[src/rtl/pipe_pkg.sv]
// Shared encodings for the MIPS pipeline: ALU control codes, ALUOp classes and R-type funct values.
package pipe_pkg;

    localparam logic [3:0] ALU_AND = 4'b0000;
    localparam logic [3:0] ALU_OR  = 4'b0001;
    localparam logic [3:0] ALU_ADD = 4'b0010;
    localparam logic [3:0] ALU_SUB = 4'b0110;
    localparam logic [3:0] ALU_SLT = 4'b0111;

    localparam logic [1:0] ALUOP_ADD   = 2'b00;
    localparam logic [1:0] ALUOP_SUB   = 2'b01;
    localparam logic [1:0] ALUOP_RTYPE = 2'b10;
    localparam logic [1:0] ALUOP_OR    = 2'b11;

    localparam logic [5:0] FUNCT_ADD = 6'b100000;
    localparam logic [5:0] FUNCT_SUB = 6'b100010;
    localparam logic [5:0] FUNCT_AND = 6'b100100;
    localparam logic [5:0] FUNCT_OR  = 6'b100101;
    localparam logic [5:0] FUNCT_SLT = 6'b101010;

endpackage

[src/rtl/alu_ctrl_decode.sv]
// Combinational ALUOp/funct to 4-bit ALU control decode, shared with the single-cycle CPU.
module alu_ctrl_decode
    import pipe_pkg::*;
(
    input  logic [1:0] alu_op,
    input  logic [5:0] funct,
    output logic [3:0] alu_ctrl
);

    // Unknown R-type funct values fall back to add.
    always_comb begin
        alu_ctrl = ALU_ADD;
        case (alu_op)
            ALUOP_ADD: alu_ctrl = ALU_ADD;
            ALUOP_SUB: alu_ctrl = ALU_SUB;
            ALUOP_OR:  alu_ctrl = ALU_OR;
            ALUOP_RTYPE: begin
                case (funct)
                    FUNCT_ADD: alu_ctrl = ALU_ADD;
                    FUNCT_SUB: alu_ctrl = ALU_SUB;
                    FUNCT_AND: alu_ctrl = ALU_AND;
                    FUNCT_OR:  alu_ctrl = ALU_OR;
                    FUNCT_SLT: alu_ctrl = ALU_SLT;
                    default:   alu_ctrl = ALU_ADD;
                endcase
            end
            default: alu_ctrl = ALU_ADD;
        endcase
    end

endmodule

[src/rtl/id_ex_stage.sv]
// ID/EX pipeline register: captures decoded operands and control, decodes the ALU control
// and forwards EX/MEM and MEM/WB results onto the ALU operands.
module id_ex_stage
    import pipe_pkg::*;
#(
    parameter int DATA_W = 32,
    parameter int REG_AW = 5
) (
    input  logic              clk,
    input  logic              reset,
    input  logic              stall,
    input  logic              flush,
    input  logic              id_valid,
    input  logic [DATA_W-1:0] id_rs_data,
    input  logic [DATA_W-1:0] id_rt_data,
    input  logic [DATA_W-1:0] id_imm,
    input  logic [REG_AW-1:0] id_rs,
    input  logic [REG_AW-1:0] id_rt,
    input  logic [REG_AW-1:0] id_rd,
    input  logic [1:0]        id_alu_op,
    input  logic [5:0]        id_funct,
    input  logic              id_alu_src,
    input  logic              id_reg_dst,
    input  logic              id_reg_write,
    input  logic              id_mem_read,
    input  logic              id_mem_write,
    input  logic              id_mem_to_reg,
    input  logic              mem_reg_write,
    input  logic [REG_AW-1:0] mem_rd,
    input  logic [DATA_W-1:0] mem_result,
    input  logic              wb_reg_write,
    input  logic [REG_AW-1:0] wb_rd,
    input  logic [DATA_W-1:0] wb_result,
    output logic              ex_valid,
    output logic [3:0]        ex_alu_ctrl,
    output logic [DATA_W-1:0] ex_alu_in1,
    output logic [DATA_W-1:0] ex_alu_in2,
    output logic [DATA_W-1:0] ex_store_data,
    output logic [REG_AW-1:0] ex_dest,
    output logic [REG_AW-1:0] ex_rs,
    output logic [REG_AW-1:0] ex_rt,
    output logic              ex_reg_write,
    output logic              ex_mem_read,
    output logic              ex_mem_write,
    output logic              ex_mem_to_reg
);

    logic [3:0]        alu_ctrl_s;
    logic [DATA_W-1:0] fwd_rs_s;
    logic [DATA_W-1:0] fwd_rt_s;

    logic              valid_r;
    logic [3:0]        alu_ctrl_r;
    logic [DATA_W-1:0] rs_data_r;
    logic [DATA_W-1:0] rt_data_r;
    logic [DATA_W-1:0] imm_r;
    logic [REG_AW-1:0] rs_r;
    logic [REG_AW-1:0] rt_r;
    logic [REG_AW-1:0] dest_r;
    logic              alu_src_r;
    logic              reg_write_r;
    logic              mem_read_r;
    logic              mem_write_r;
    logic              mem_to_reg_r;

    alu_ctrl_decode u_alu_ctrl_decode (
        .alu_op   (id_alu_op),
        .funct    (id_funct),
        .alu_ctrl (alu_ctrl_s)
    );

    // Pipeline register update: reset and flush both load a bubble, stall holds.
    always_ff @(posedge clk) begin
        if (reset || flush) begin
            valid_r      <= 1'b0;
            alu_ctrl_r   <= 4'b0000;
            rs_data_r    <= {DATA_W{1'b0}};
            rt_data_r    <= {DATA_W{1'b0}};
            imm_r        <= {DATA_W{1'b0}};
            rs_r         <= {REG_AW{1'b0}};
            rt_r         <= {REG_AW{1'b0}};
            dest_r       <= {REG_AW{1'b0}};
            alu_src_r    <= 1'b0;
            reg_write_r  <= 1'b0;
            mem_read_r   <= 1'b0;
            mem_write_r  <= 1'b0;
            mem_to_reg_r <= 1'b0;
        end else if (!stall) begin
            valid_r      <= id_valid;
            alu_ctrl_r   <= alu_ctrl_s;
            rs_data_r    <= id_rs_data;
            rt_data_r    <= id_rt_data;
            imm_r        <= id_imm;
            rs_r         <= id_rs;
            rt_r         <= id_rt;
            dest_r       <= id_reg_dst ? id_rd : id_rt;
            alu_src_r    <= id_alu_src;
            reg_write_r  <= id_reg_write;
            mem_read_r   <= id_mem_read;
            mem_write_r  <= id_mem_write;
            mem_to_reg_r <= id_mem_to_reg;
        end
    end

    // Operand forwarding: the younger EX/MEM result wins over MEM/WB; $zero is never forwarded.
    always_comb begin
        fwd_rs_s = rs_data_r;
        fwd_rt_s = rt_data_r;
        if (mem_reg_write && (mem_rd != {REG_AW{1'b0}}) && (mem_rd == rs_r)) begin
            fwd_rs_s = mem_result;
        end else if (wb_reg_write && (wb_rd != {REG_AW{1'b0}}) && (wb_rd == rs_r)) begin
            fwd_rs_s = wb_result;
        end else begin
            fwd_rs_s = rs_data_r;
        end
        if (mem_reg_write && (mem_rd != {REG_AW{1'b0}}) && (mem_rd == rt_r)) begin
            fwd_rt_s = mem_result;
        end else if (wb_reg_write && (wb_rd != {REG_AW{1'b0}}) && (wb_rd == rt_r)) begin
            fwd_rt_s = wb_result;
        end else begin
            fwd_rt_s = rt_data_r;
        end
    end

    assign ex_valid      = valid_r;
    assign ex_alu_ctrl   = alu_ctrl_r;
    assign ex_alu_in1    = fwd_rs_s;
    assign ex_alu_in2    = alu_src_r ? imm_r : fwd_rt_s;
    assign ex_store_data = fwd_rt_s;
    assign ex_dest       = dest_r;
    assign ex_rs         = rs_r;
    assign ex_rt         = rt_r;
    assign ex_reg_write  = reg_write_r;
    assign ex_mem_read   = mem_read_r;
    assign ex_mem_write  = mem_write_r;
    assign ex_mem_to_reg = mem_to_reg_r;

endmodule
[config.mk]
export PLATFORM = ihp-sg13g2
export DESIGN_NAME = id_ex_stage
export DESIGN_NICKNAME = d
export VERILOG_FILES = /design/src/rtl/pipe_pkg.sv /design/src/rtl/alu_ctrl_decode.sv /design/src/rtl/id_ex_stage.sv
export SDC_FILE = /design/constraint.sdc
export NUM_CORES = 1
export LEC_CHECK = 0
export CAP_MARGIN = 20
export CELL_PAD_IN_SITES_DETAIL_PLACEMENT = 1
export CELL_PAD_IN_SITES_GLOBAL_PLACEMENT = 2
export CORE_AREA = 22 22 223 226
export CTS_CLUSTER_DIAMETER = 30
export CTS_CLUSTER_SIZE = 7
export DETAILED_ROUTE_END_ITERATION = 7
export DIE_AREA = 0 0 245 248
export DONT_BUFFER_PORTS = 1
export PLACE_DENSITY = 0.79
export SYNTH_ARGS = -nofsm -noshare
export SYNTH_HDL_FRONTEND = slang
export SYNTH_SLANG_ARGS = --single-unit
[constraint.sdc]
create_clock -name clk -period 1.4 [get_ports clk]
set_input_delay 0.28 -clock clk [delete_from_list [all_inputs] [get_ports clk]]
set_output_delay 0.28 -clock clk [all_outputs]
set_load 0.1 [all_outputs]
== Yosys cells after proc, flatten, opt, wreduce, memory -nomap -nowiden ==
Index checks and enable logic that the tools add are counted.

* Equal/unequal tests: 11
* Mux-type cells: 8
* Reduce and logical (&&, ||, !) cells: 10

{| class="wikitable"
|+ Operators by type and width
! kind !! count
|-
| $mux W32 || 5
|-
| $eq A6 B6 Y1 const B || 4
|-
| $eq A5 B5 Y1 || 4
|-
| $pmux W4 S4 || 1
|-
| $pmux W3 S4 || 1
|-
| $reduce_bool A5 Y1 || 2
|-
| $logic_and A1 B1 Y1 || 6
|-
| $mux W5 || 1
|-
| $eq A2 B2 Y1 const B || 2
|-
| $eq A2 B1 Y1 const B || 1
|-
| $logic_not A2 Y1 || 1
|-
| $logic_or A1 B1 Y1 || 1
|}

* Bits in registers: 121
* Bits of input ports: 206

== Depth between registers and ports, before layout ==
Gate-level depths: netlist (run 1).

* Depth in word-level cells: 6
* Gate-level depth with buffers: 8
* Depth with buffers taken out: 5

== By module ==
Synthesis (run 1) repeated with hierarchy kept, for this count alone.

* Cells, all modules: 956
* Area total of the unflattened synthesis: 13776.5 um^2

{| class="wikitable"
|+ By module, submodules not included
! module !! times used !! cells an instance !! area each (um^2)
|-
| id_ex_stage || 1 || 939 || 13622.3
|-
| alu_ctrl_decode || 1 || 17 || 154.2
|}

== Worst setup path after synthesis (run 1) ==
Ideal clock, no wire load.

* Path type: reg-to-output
* From: register rt_r[0], in the netlist ex_rt[0]
* To: output ex_alu_in2[11]
* Data arrival time: 2.207 ns
* Required time: 1.120 ns
* Setup slack: -1.087 ns
* Cell stages (with the launch flop): 7
* Path buffers: 1
* Cells stage by stage: dfrbpq_1 xnor2_1 and4_1 buf_1 a22oi_1 a22oi_1 mux2_1

* Word-level cells in the longest chain between the ends: 5
* Elaborated cells on any way between the ends: 7

{| class="wikitable"
|+ RTL lines
! element !! RTL line !! source
|-
| start, declared || id_ex_stage.sv:58 || <nowiki>logic [REG_AW-1:0] rt_r;</nowiki>
|-
| start signal, assigned || id_ex_stage.sv:81 || <nowiki>rt_r <= {REG_AW{1'b0}};</nowiki>
|-
| start signal, assigned || id_ex_stage.sv:95 || <nowiki>rt_r <= id_rt;</nowiki>
|-
| $eq A5 B5 Y1 || id_ex_stage.sv:118 || <nowiki>end else if (wb_reg_write && (wb_rd != {REG_AW{1'b0}}) && (wb_rd == rt_r)) begin</nowiki>
|-
| $logic_and A1 B1 Y1 || id_ex_stage.sv:118 ||
|-
| $mux W32 || id_ex_stage.sv:118 ||
|-
| $mux W32 * || id_ex_stage.sv:116 || <nowiki>if (mem_reg_write && (mem_rd != {REG_AW{1'b0}}) && (mem_rd == rt_r)) begin</nowiki>
|-
| named net ex_store_data[11] || id_ex_stage.sv:38 || <nowiki>output logic [DATA_W-1:0] ex_store_data,</nowiki>
|-
| $mux W32 * || id_ex_stage.sv:128 || <nowiki>assign ex_alu_in2 = alu_src_r ? imm_r : fwd_rt_s;</nowiki>
|-
| end, declared || id_ex_stage.sv:37 || <nowiki>output logic [DATA_W-1:0] ex_alu_in2,</nowiki>
|}

Mark *: on every way through the listed nets, which the timed path passes. The rest lies on a longest branch.

== Worst setup path in the final report (run 1) ==
* From: register rt_r[4], in the netlist ex_rt[4]
* To: output ex_alu_in2[17]

* Word-level cells in the longest chain between the ends: 5
* Elaborated cells on any way between the ends: 7

{| class="wikitable"
|+ RTL lines
! element !! RTL line
|-
| $eq A5 B5 Y1 || id_ex_stage.sv:118
|-
| $logic_and A1 B1 Y1 || id_ex_stage.sv:118
|-
| $mux W32 || id_ex_stage.sv:118
|-
| $mux W32 * || id_ex_stage.sv:116
|-
| $mux W32 * || id_ex_stage.sv:128
|}

Mark *: on every way between the ends. The rest lies on a longest branch, timed or not.

==> impl_results.rst, run 1 <==
.. list-table::
   :header-rows: 1

   * - Metric
     - Value
   * - Total routing usage reported by global routing
     - 10.4%
   * - Synth area leader
     - sg13g2_dfrbpq_1
   * - Slew at the pin closest to its max-slew limit
     - 0.511 ns
   * - Final setup violation count
     - 96
   * - Minimum setup slack after placement
     - -0.486 ns
   * - Most utilized layer in the global route result
     - Metal2
   * - Worst-case clock skew
     - 0 ns
   * - Utilization after layout
     - 54.7%
   * - Largest registers
     - imm_r: 32 flops, rs_data_r: 32 flops, rt_data_r: 32 flops
   * - Pin count of the biggest net entering global routing
     - 123
   * - Fraction of final layout cells with drive strength greater than 1
     - 25.8%
   * - Total congestion overflow after global routing
     - 0
   * - Routed wirelength normalized by instance count
     - 35.5 microns
   * - Number of antenna violations at the first check in global routing
     - 0
   * - Maximum achievable frequency
     - 494 MHz
   * - Multiplexer share of the synthesized area
     - 9.28%
   * - Initial drt markers
     - 399
   * - Critical path startpoint category
     - flip-flop
   * - Tightest Hold Check Type
     - in -> reg
   * - ANT nets after route
     - 0
   * - I/O Pins
     - 326
   * - DIE WIDTH
     - 245 microns
   * - Min Hold Slack
     - 0.0275 ns
   * - HP Start
     - id_rs[3]
   * - Total vias in the final route
     - 7827
   * - Number of rows created at floorplan
     - 53
   * - Critical path's slowest cell
     - sg13g2_dfrbpq_2
   * - Routed wire length
     - 48400 microns
   * - Combinational family with the most area after synthesis
     - compound AO/OA/AOI/OAI gates
   * - Clock insertion delay at the later pin of the skew report
     - 0.36 ns
   * - Proportion of synthesized chip area in sequential cells
     - a little over two fifths
   * - Leakage
     - approximately 1200 nW
   * - Count of input and output buffers
     - 0
   * - Max-slew violation total from the final report
     - 0
   * - Routability-driven placement congestion ratio
     - 0.617
   * - Tcrit/Tclk final
     - 145%
   * - Data arrival at the endpoint of the critical path
     - 1.74 ns
   * - Antenna Cells
     - 0
   * - Post-synthesis cell type count
     - 28
   * - Top cells by area in the synthesized netlist
     - sg13g2_dfrbpq_1 (44%), sg13g2_nand2_1 (15%), sg13g2_a21oi_1 (12%)
   * - Max-fanout violation count
     - 1
   * - Number of tapcells
     - 0
   * - Min Tclk post-route
     - 2.02 ns
   * - Post-route cell area
     - 22000 sq um
   * - CTS sink cnt
     - 120
   * - Warnings, synthesis
     - 1
   * - PnR worst setup slack
     - -0.623 ns
   * - Post-layout nets
     - 1559
   * - Setup TNS after final layout
     - -53.88 ns
   * - Share of the synthesized area in compound gates (AO/OA/AOI/OAI)
     - 20.5%
   * - Worst setup path startpoint
     - ex_rt[4]
   * - Worst supply voltage drop on vdd
     - 26700 uV
   * - Critical path buffers and inverters
     - 6
   * - Startpoint-to-endpoint class of the critical path
     - reg -> out
   * - Synthesis-stage register bit count
     - 120
   * - Maximum level of the CTS H-tree
     - 5
   * - Half-perimeter wire length of the detailed placement result
     - roughly 40000 microns
   * - Status
     - finished, violations left
   * - Max cap viols
     - 0
   * - Required @ worst endpoint
     - 1.12 ns
   * - Initial cell density of the core
     - 33.6%
   * - Clock buffers created by TritonCTS
     - 49
   * - Die Footprint
     - 60800 sq um
   * - Cell with the most instances on the worst path
     - sg13g2_buf_8
   * - Clock Tree Root
     - sg13g2_buf_8
   * - Global-route wire length before repair
     - 69800 microns
   * - Global-route track usage on Metal4
     - 0%
   * - TritonRoute pass-1 iters
     - 4
   * - Ratio of routed vias to standard cells
     - about 5.7
   * - Post-synthesis simple-gate area fraction
     - 16.7%
   * - Critical path peak fanout
     - 7
   * - Endpoint class of the critical path
     - primary output
   * - Clock tree from TritonCTS
     - built
   * - Metal3 track demand over resource in global routing
     - 16.3%
   * - Number of buffers between clock root and the deepest sink
     - 3
   * - Clock slew at reported path FFs
     - 0.03 ns
   * - Synthesis-to-layout area growth
     - 63.0%
   * - Max-slew headroom at the worst pin
     - about 80%
   * - Stage delay of the slowest cell on the critical path
     - ~0.19 ns
   * - Total standard cell area after synthesis
     - 13500 sq um
   * - Failing checks
     - fanout limit, setup timing
   * - Unrepaired setup endpoints after global routing
     - true
   * - Cell count after synthesis
     - 947
   * - Final hold violation count
     - 0
   * - Remaining routing DRC violations
     - 0
   * - Power density of the placed cells
     - 517 nW/um^2
   * - Post-Place Cell Area
     - 18800 sq um
   * - Family of cells with the greatest summed delay on the critical path
     - buffers and inverters
   * - Core area
     - between 40000 and 50000 sq um
   * - Average cell area after synthesis
     - approximately 14 sq um
   * - R2R Path Start
     - ex_rs[0]
   * - Die Span Y
     - 248 microns
   * - Share of the synthesized area in the top cell type
     - a little over two fifths
   * - Post-synthesis share of cell area spent on xor and xnor gates
     - approximately 1.9%
   * - Number of global-route vias before repair
     - 8409
   * - GR Util Metal2
     - 26.4%
   * - Ordered list of cells on the worst path
     - buf_1 > or2_1 > a221oi_1 > buf_8 > buf_8 > buf_4 > buf_8 > a221oi_1 > o21ai_1 > buf_8
## worst paths after layout
| path | endpoint | slack, ns | cells past startpoint |
|---|---|---|---|
| worst min-delay path | ex_rs[3] | 0.03 | 2 |
| worst max register to register | ex_rs[0] | 0.39 | 4 |
| worst min register to register | rs_data_r[3] | 0.29 | 2 |
| worst max-delay path | ex_alu_in2[17] | -0.62 | 10 |
## layout by cell type (no fill, tap or decap), types with 7 or more instances in the layout
master / count
sg13g2_xnor2_1: 7
sg13g2_mux2_2: 33
sg13g2_buf_1: 107
sg13g2_a21oi_1: 132
sg13g2_o21ai_1: 66
sg13g2_mux2_1: 36
sg13g2_dlygate4sd3_1: 14
sg13g2_nand2_1: 272
sg13g2_buf_4: 7
sg13g2_dfrbpq_2: 10
sg13g2_a221oi_1: 33
sg13g2_buf_2: 26
sg13g2_inv_1: 80
sg13g2_buf_8: 152
sg13g2_buf_16: 65
sg13g2_xor2_1: 11
sg13g2_tiehi: 120
sg13g2_a21oi_2: 51
sg13g2_dfrbpq_1: 110
## final cells by class
cell class | instances | area [sq um]
fill | 2628 | 18200
sequential | 120 | 5900
inverter | 72 | 392
timing repair buffer | 319 | 6350
clock inverter | 8 | 43.5
tie | 121 | 878
clock buffer | 52 | 1530
multi-input combinational | 670 | 6910
## metal layers
metal / wire (microns) / share of wire [%] / up-vias
Metal1: - / - / 3983
Metal2: 26500 / 55 / 3727
Metal3: 21200 / 44 / 117
Metal4: 713 / 1.5 / 0
Metal5: 0 / 0 / -
## logic make-up (layout without fill, tap and decap cells)
kind of cell / Yosys count / count (layout)
AND/OR/NAND/NOR: 298 / 298
AO/OA/AOI/OAI: 285 / 285
buffers and inverters: 155 / 451
flip-flops: 120 / 120
multiplexers: 69 / 69
XOR/XNOR: 18 / 18
other: 2 / 121
## cell usage after synthesis
library cell / number
sg13g2_nor4_1: 6
sg13g2_buf_1: 74
sg13g2_xnor2_1: 7
sg13g2_buf_8: 3
sg13g2_or2_1: 3
sg13g2_a21oi_1: 183
sg13g2_tielo: 1
sg13g2_o21ai_1: 66
sg13g2_a221oi_1: 33
sg13g2_dfrbpq_1: 120
sg13g2_nor4_2: 2
sg13g2_and2_1: 2
sg13g2_mux2_1: 69
sg13g2_nor2b_1: 1
sg13g2_nor2_1: 3
sg13g2_tiehi: 1
sg13g2_a22oi_1: 2
sg13g2_nand3_1: 2
sg13g2_nand2b_1: 2
sg13g2_or4_1: 1
sg13g2_nand2_1: 273
sg13g2_buf_4: 1
sg13g2_inv_1: 72
sg13g2_and4_1: 1
sg13g2_buf_2: 5
sg13g2_xor2_1: 11
sg13g2_a21o_1: 1
sg13g2_nand4_1: 2
## timing repair
action / CTS / global route
hold buffers: 1 / 13
setup endpoints to repair: 96 / 97
gates cloned: 0 / 0
resized for setup: 98 / 21
hold endpoints to repair: 1 / 13
setup buffers: 30 / 8
pin swaps: 45 / 33
## where the power goes
part / internal (mW) / total [mW] / switching [mW]
clock network: 3.42 / 4.85 / 1.43
logic: 0.698 / 1.67 / 0.973
registers: 4.77 / 4.85 / 0.0754
## metrics by stage
stage | std cells | total power, mW
2_1_floorplan | 1066 | 5.79
3_3_place_gp | 1253 | 6.39
3_5_place_dp | 1253 | 6.41
4_1_cts | 1343 | 11.4
5_1_grt | 1362 | 11.7
6_report | 1362 | 11.4
No activity file was read; power rests on OpenSTA's default activity.
==> run 2: changes to the inputs <==
--- a/config.mk
+++ b/config.mk
@@ -5,7 +5,6 @@
 export SDC_FILE = /design/constraint.sdc
 export NUM_CORES = 1
 export LEC_CHECK = 0
-export CAP_MARGIN = 20
 export CELL_PAD_IN_SITES_DETAIL_PLACEMENT = 1
 export CELL_PAD_IN_SITES_GLOBAL_PLACEMENT = 2
 export CORE_AREA = 22 22 223 226
@@ -14,6 +13,7 @@
 export DETAILED_ROUTE_END_ITERATION = 7
 export DIE_AREA = 0 0 245 248
 export DONT_BUFFER_PORTS = 1
+export GPL_ROUTABILITY_DRIVEN = 1
 export PLACE_DENSITY = 0.79
 export SYNTH_ARGS = -nofsm -noshare
 export SYNTH_HDL_FRONTEND = slang
==> constraint.sdc (replaced) <==
create_clock -name clk -period 1.4 [get_ports clk]
set_input_delay 0.28 -clock clk [delete_from_list [all_inputs] [get_ports clk]]
set_output_delay 0.28 -clock clk [all_outputs]
set_load 0.02 [all_outputs]
==> run 2 against run 1 <==
Effect of this change: the flow still finishes with violations (fanout limit, setup timing); largest cell class unchanged; sequential power about the same; register-to-register slack better by 0.21 ns; flip-flop and latch count unchanged; count of clock-buffer cells in the layout down 2; routed wire length down 4.3%; global-route usage down 0.60 points; via count down 1.9%; critical path type unchanged; clock power about the same.
==> impl_results.rst, run 2 (synthesis results as in run 1) <==
.. list-table::
   :header-rows: 1

   * - Metric
     - Value
   * - Part of the power in the clock network
     - between 40 and 50%
   * - Routed wire length
     - 46300 microns
   * - Final setup violation count
     - 96
   * - Total vias in the final route
     - 7681
   * - Routability-driven placement congestion ratio
     - about 0.61
   * - Leakage
     - 1320 nW
   * - Die Span Y
     - 248 microns
   * - Required @ worst endpoint
     - 1.12 ns
   * - Status
     - finished, violations left
   * - Number of global-route vias before repair
     - 8080
   * - Max-fanout violation count
     - 1
   * - Power density of the placed cells
     - 539 nW/um^2
   * - Clock Tree Root
     - sg13g2_buf_8
   * - Commonest cells after routing, fill and taps aside
     - sg13g2_nand2_1 (272), sg13g2_a21oi_1 (151), sg13g2_tiehi (120)
   * - TritonRoute pass-1 iters
     - 5
   * - Endpoint class of the critical path
     - primary output
   * - Worst-case clock skew
     - 0 ns
   * - Clock tree from TritonCTS
     - built
   * - Routed wirelength normalized by instance count
     - 35.2 microns
   * - Antenna Cells
     - 0
   * - Critical path peak fanout
     - 7
   * - GR Util Metal2
     - 24.7%
   * - Post-layout nets
     - 1516
   * - Max-slew violation total from the final report
     - 0
   * - Data arrival at the endpoint of the critical path
     - roughly 1.7 ns
   * - ANT nets after route
     - 0
   * - Most utilized layer in the global route result
     - Metal2
   * - Clock slew at reported path FFs
     - 0.03 ns
   * - Synthesis-to-layout area growth
     - 46.6%
   * - Core area
     - ~40000 sq um
   * - I/O Pins
     - 326
   * - Minimum setup slack after placement
     - -0.343 ns
   * - Max-slew headroom at the worst pin
     - about nine tenths
   * - Final instance count without filler cells
     - between 1000 and 1500
   * - Largest registers
     - imm_r: 32 flops, rs_data_r: 32 flops, rt_data_r: 32 flops
   * - Filler Cells Inserted
     - 2752
   * - DIE WIDTH
     - 245 microns
   * - Tcrit/Tclk final
     - 139%
   * - Global-route wire length before repair
     - 66100 microns
   * - Commonest non-fill, non-tap cell in the layout
     - sg13g2_nand2_1
   * - Number of rows created at floorplan
     - 53
   * - Combinational Power Share
     - 9.3%
   * - Failing checks
     - fanout limit, setup timing
   * - Initial drt markers
     - 490
   * - Remaining routing DRC violations
     - 0
   * - Worst supply voltage drop on vdd
     - 12500 uV
   * - Final hold violation count
     - 0
   * - Total congestion overflow after global routing
     - 0
   * - Number of buffers between clock root and the deepest sink
     - 3
   * - Die Footprint
     - ~61000 sq um
   * - CTS sink cnt
     - 120
   * - Count of input and output buffers
     - 0
   * - Half-perimeter wire length of the detailed placement result
     - 36700 microns
   * - PnR worst setup slack
     - -0.540 ns
   * - Number of instances in the placed design
     - around 1200
   * - Initial cell density of the core
     - 33.6%
   * - Switching share of power
     - 18.8%
   * - Utilization after layout
     - between 40 and 50%
   * - Max cap viols
     - 0
   * - Clock insertion delay at the later pin of the skew report
     - 0.37 ns
   * - Cell internal pwr
     - approximately 8.6 mW
   * - Metal3 track demand over resource in global routing
     - 15.5%
   * - Global-route track usage on Metal4
     - 0%
   * - Startpoint-to-endpoint class of the critical path
     - reg -> out
   * - Critical path startpoint category
     - flip-flop
   * - Fraction of final layout cells with drive strength greater than 1
     - 22.3%
   * - Min Tclk post-route
     - 1.94 ns
   * - Number of tapcells
     - 0
   * - Sw Pwr
     - 2.01 mW
   * - Tightest Hold Check Type
     - in -> reg
   * - Unrepaired setup endpoints after global routing
     - true
   * - Number of antenna violations at the first check in global routing
     - 0
   * - Clock buffers created by TritonCTS
     - 49
   * - Pin count of the biggest net entering global routing
     - 123
   * - Maximum achievable frequency
     - 516 MHz
   * - Min Hold Slack
     - 0.0278 ns
   * - Ratio of routed vias to standard cells
     - 5.83
   * - Sequential group share of total power
     - 45.2%
   * - Slew at the pin closest to its max-slew limit
     - 0.300 ns
   * - Total routing usage reported by global routing
     - 9.79%
   * - Maximum level of the CTS H-tree
     - 5
[run 2: power by group through the flow]
stage | logic (mW) | clock network, mW | registers (mW)
floorplan | 0.481 | 0 | 4.85
global placement | 0.771 | 0 | 4.85
CTS | 0.902 | 4.89 | 4.82
global route | 1.07 | 5.09 | 4.83
detailed placement | 0.785 | 0 | 4.86
finish | 0.989 | 4.85 | 4.82
[run 2: per-stage QoR]
step                      TNS, ns  area [sq um]  total power [mW]
final                      -44.23         19800              10.7
after global routing       -57.30         19800              11.0
after CTS                  -45.02         19000              10.6
after detailed placement   -25.92         16200              5.64
after global placement     -23.27         16200              5.62
after floorplan             -5.98         14400              5.33
[run 2: worst max-delay path: stages, from the launching register on]
cell,delay (ns)
sg13g2_dfrbpq_2,0.19
sg13g2_xor2_1,0.13
sg13g2_nor4_2,0.20
sg13g2_and2_2,0.18
sg13g2_buf_8,0.11
sg13g2_buf_8,0.09
sg13g2_a221oi_1,0.12
sg13g2_o21ai_1,0.14
sg13g2_buf_4,0.14
[run 2: worst paths after layout]
check,slack [ns],end,start,cells past startpoint
max,-0.54,ex_alu_in2[5],ex_rt[1],8
min,0.03,ex_alu_ctrl[2],stall,2
max reg2reg,0.60,alu_src_r,alu_src_r,4
min reg2reg,0.30,imm_r[0],imm_r[0],2
[run 2: area by class of cell]
cell class	count	area (sq um)	area share, %
clock inverters	8	43.5	0.220
repair buffers	276	4230	21.4
clock buffers	50	1510	7.64
tie cells	121	878	4.44
multi-input cells	670	6820	34.5
inverters	72	392	1.98
flip-flops and latches	120	5890	29.8
[run 2: metal layers]
metal	part of all wire, %	wire length (microns)	up-vias
Metal1	-	-	3894
Metal2	54	25100	3657
Metal3	44	20400	130
Metal5	0	0	-
Metal4	1.6	759	0
[run 2: repair_timing]
item,4_1_cts,5_1_grt
resized for setup,121,35
pin swaps,43,47
setup buffers,26,8
setup endpoints to repair,96,96
hold buffers,9,28
endpoints found under the hold margin,9,28
==> run 3: changes to the inputs <==
--- a/config.mk
+++ b/config.mk
@@ -7,14 +7,14 @@
 export LEC_CHECK = 0
 export CELL_PAD_IN_SITES_DETAIL_PLACEMENT = 1
 export CELL_PAD_IN_SITES_GLOBAL_PLACEMENT = 2
-export CORE_AREA = 22 22 223 226
+export CORE_AREA = 22 22 212 215
 export CTS_CLUSTER_DIAMETER = 30
 export CTS_CLUSTER_SIZE = 7
 export DETAILED_ROUTE_END_ITERATION = 7
-export DIE_AREA = 0 0 245 248
+export DIE_AREA = 0 0 234 237
 export DONT_BUFFER_PORTS = 1
 export GPL_ROUTABILITY_DRIVEN = 1
-export PLACE_DENSITY = 0.79
+export PLACE_DENSITY = 0.84
 export SYNTH_ARGS = -nofsm -noshare
 export SYNTH_HDL_FRONTEND = slang
 export SYNTH_SLANG_ARGS = --single-unit
==> constraint.sdc (replaced) <==
create_clock -name clk -period 1.9 [get_ports clk]
set_input_delay 0.38 -clock clk [delete_from_list [all_inputs] [get_ports clk]]
set_output_delay 0.38 -clock clk [all_outputs]
set_load 0.02 [all_outputs]
==> run 3 against run 2 <==
Effect of this change: the flow still finishes with violations (fanout limit, setup timing); final area shrank 5.0%; non-clock buffer count is 47 lower; first-iteration DRC count is 20% lower; critical path depth up 2; worst hold slack better by 0.10 ns; total power fell by 27%; register-to-register slack better by 0.57 ns; combinational power shrank 34%; die area shrank 8.7%; clock skew unchanged; critical path type unchanged; critical endpoint is now ex_alu_in2[20]; largest cell class unchanged.
==> impl_results.rst, run 3 (synthesis results as in run 1) <==
.. list-table::
   :header-rows: 1

   * - Metric
     - Value
   * - Max-fanout violation count
     - 1
   * - Clock insertion delay at the later pin of the skew report
     - 0.36 ns
   * - Number of rows created at floorplan
     - 50
   * - Tcrit/Tclk final
     - 109%
   * - Initial drt markers
     - ~390
   * - Failing checks
     - fanout limit, setup timing
   * - Max cap viols
     - 0
   * - PnR worst setup slack
     - -0.173 ns
   * - Sum of Metal3 wire segment lengths after detailed routing
     - 21100 microns
   * - Antenna Cells
     - 0
   * - Total vias in the final route
     - 7465
   * - Final hold violation count
     - 0
   * - Status
     - finished, violations left
   * - Pin count of the biggest net entering global routing
     - approximately 120
   * - GR Util Metal2
     - 25.2%
   * - Minimum setup slack after placement
     - -0.0949 ns
   * - Synthesis-to-layout area growth
     - 39.2%
   * - Critical path startpoint category
     - flip-flop
   * - Post-layout nets
     - 1469
   * - Maximum achievable frequency
     - 482 MHz
   * - Number of tapcells
     - 0
   * - DIE WIDTH
     - between 200 and 250 microns
   * - Most utilized layer in the global route result
     - Metal2
   * - Initial cell density of the core
     - 37.7%
   * - Critical path buffers and inverters
     - 5
   * - Setup TNS after final layout
     - -7.14 ns
   * - Sw Pwr
     - 1.44 mW
   * - Clock buffers created by TritonCTS
     - 49
   * - Die Footprint
     - approximately 55000 sq um
   * - Global-route wire length before repair
     - 64400 microns
   * - Switching share of power
     - 18.6%
   * - Final instance count without filler cells
     - 1269
   * - Family of cells with the greatest summed delay on the critical path
     - buffers and inverters
   * - Commonest non-fill, non-tap cell in the layout
     - sg13g2_nand2_1
   * - Die Span Y
     - 237 microns
   * - Half-perimeter wire length of the detailed placement result
     - 35200 microns
   * - Total congestion overflow after global routing
     - 0
   * - Largest registers
     - imm_r: 32 flops, rs_data_r: 32 flops, rt_data_r: 32 flops
   * - Part of the power in the clock network
     - 45.7%
   * - Leakage
     - 1080 nW
   * - Min Tclk post-route
     - 2.07 ns
   * - Maximum level of the CTS H-tree
     - 5
   * - Clock Tree Root
     - sg13g2_buf_8
   * - Filler Cells Inserted
     - 2465
   * - Worst-case clock skew
     - 0 ns
   * - Ratio of routed vias to standard cells
     - 5.88
   * - Number of antenna violations at the first check in global routing
     - 0
   * - Startpoint-to-endpoint class of the critical path
     - reg -> out
   * - Stage delay of the slowest cell on the critical path
     - 0.19 ns
   * - Required @ worst endpoint
     - 1.52 ns
   * - Max-slew headroom at the worst pin
     - approximately 88%
   * - Worst supply voltage drop on vdd
     - 10800 uV
   * - Number of instances in the placed design
     - between 1000 and 1500
   * - Slew at the pin closest to its max-slew limit
     - 0.311 ns
   * - WL Metal4
     - 1150 microns
   * - Routed wire length
     - 45100 microns
   * - Routed wirelength normalized by instance count
     - 35.5 microns
   * - Remaining routing DRC violations
     - 0
   * - Combinational Power Share
     - about 8.4%
   * - Cell internal pwr
     - 6.31 mW
   * - Routability-driven placement congestion ratio
     - 0.615
   * - Endpoint class of the critical path
     - primary output
   * - Clock slew at reported path FFs
     - 0.03 ns
   * - Global-route track usage on Metal4
     - less than 1%
   * - CTS sink cnt
     - 120
   * - Count of input and output buffers
     - 0
   * - I/O Pins
     - 326
   * - Utilization after layout
     - 52.4%
   * - Number of global-route vias before repair
     - 7971
   * - Max-slew violation total from the final report
     - 0
   * - Fraction of final layout cells with drive strength greater than 1
     - 22.1%
   * - Tightest Hold Check Type
     - in -> reg
   * - Ordered list of cells on the worst path
     - xor2_1 > nor4_2 > buf_2 > and2_2 > buf_16 > buf_2 > a221oi_1 > buf_2 > o21ai_1 > buf_2
   * - Commonest cells after routing, fill and taps aside
     - sg13g2_nand2_1 (272), sg13g2_a21oi_1 (155), sg13g2_tiehi (120)
   * - Power density of the placed cells
     - 412 nW/um^2
   * - Clock tree from TritonCTS
     - built
   * - Final setup violation count
     - 95
   * - Metal3 track demand over resource in global routing
     - 17.6%
   * - Data arrival at the endpoint of the critical path
     - 1.69 ns
   * - TritonRoute pass-1 iters
     - 4
   * - Total Power Consumption
     - 7.75 mW
   * - Total routing usage reported by global routing
     - 10.6%
   * - Unrepaired setup endpoints after global routing
     - true
   * - Cell with the most instances on the worst path
     - sg13g2_buf_2
   * - Core area
     - 35800 sq um
   * - Critical path's slowest cell
     - sg13g2_dfrbpq_2
   * - Sequential group share of total power
     - 45.9%
   * - Metal2 WL
     - 22900 microns
   * - Number of buffers between clock root and the deepest sink
     - 3
   * - ANT nets after route
     - 0
   * - Critical path peak fanout
     - 5
run 3: through the flow:
stage / hold WS, ns / instance area (sq um)
final: 0.129 / 18800
after global routing: 0.0932 / 18800
after CTS: 0.101 / 18500
after detailed placement: 0.293 / 15600
after global placement: 0.288 / 15600
after floorplan: 0.273 / 14400
run 3: worst reg2reg max path, stage by stage, from the launching register on:
cell and delay (ns):
sg13g2_dfrbpq_2 0.20, sg13g2_buf_1 0.07, sg13g2_buf_1 0.14, sg13g2_nand2_1 0.09, sg13g2_a21oi_1 0.09
run 3: timing repair:
action,4_1_cts,5_1_grt
resized for setup,160,22
setup endpoints to repair,96,96
pin swaps,78,23
setup buffers,24,13
gates cloned,0,0
hold buffers,0,0
run 3: worst paths after layout:
check	from	slack, ns	cells past startpoint	endpoint
setup / recovery	ex_rt[4]	-0.17	10	ex_alu_in2[20]
hold / removal	id_imm[5]	0.13	2	imm_r[5]
setup reg to reg	ex_rs[1]	1.17	4	ex_rs[1]
hold reg to reg	rt_data_r[14]	0.30	2	rt_data_r[14]
run 3: final cells by class:
type | instances | area [sq um] | share of cell area [%]
tie | 121 | 878 | 4.67
clock inverter | 8 | 43.5 | 0.232
inverter | 72 | 392 | 2.09
multi-input combinational | 670 | 6770 | 36.0
sequential | 120 | 5890 | 31.4
clock buffer | 49 | 1500 | 8.01
timing repair buffer | 229 | 3310 | 17.6
run 3: power groups by stage:
stage / logic, mW / clock network, mW / registers (mW)
finish: 0.654 / 3.54 / 3.55
global route: 0.713 / 3.72 / 3.56
CTS: 0.626 / 3.57 / 3.55
detailed placement: 0.536 / 0 / 3.58
global placement: 0.526 / 0 / 3.58
floorplan: 0.355 / 0 / 3.57
run 3: routing by layer:
| metal | share of wire [%] | vias to the layer above |
|---|---|---|
| Metal4 | 2.5 | 0 |
| Metal5 | 0 | - |
| Metal2 | 51 | 3529 |
| Metal3 | 47 | 134 |
| Metal1 | - | 3802 |
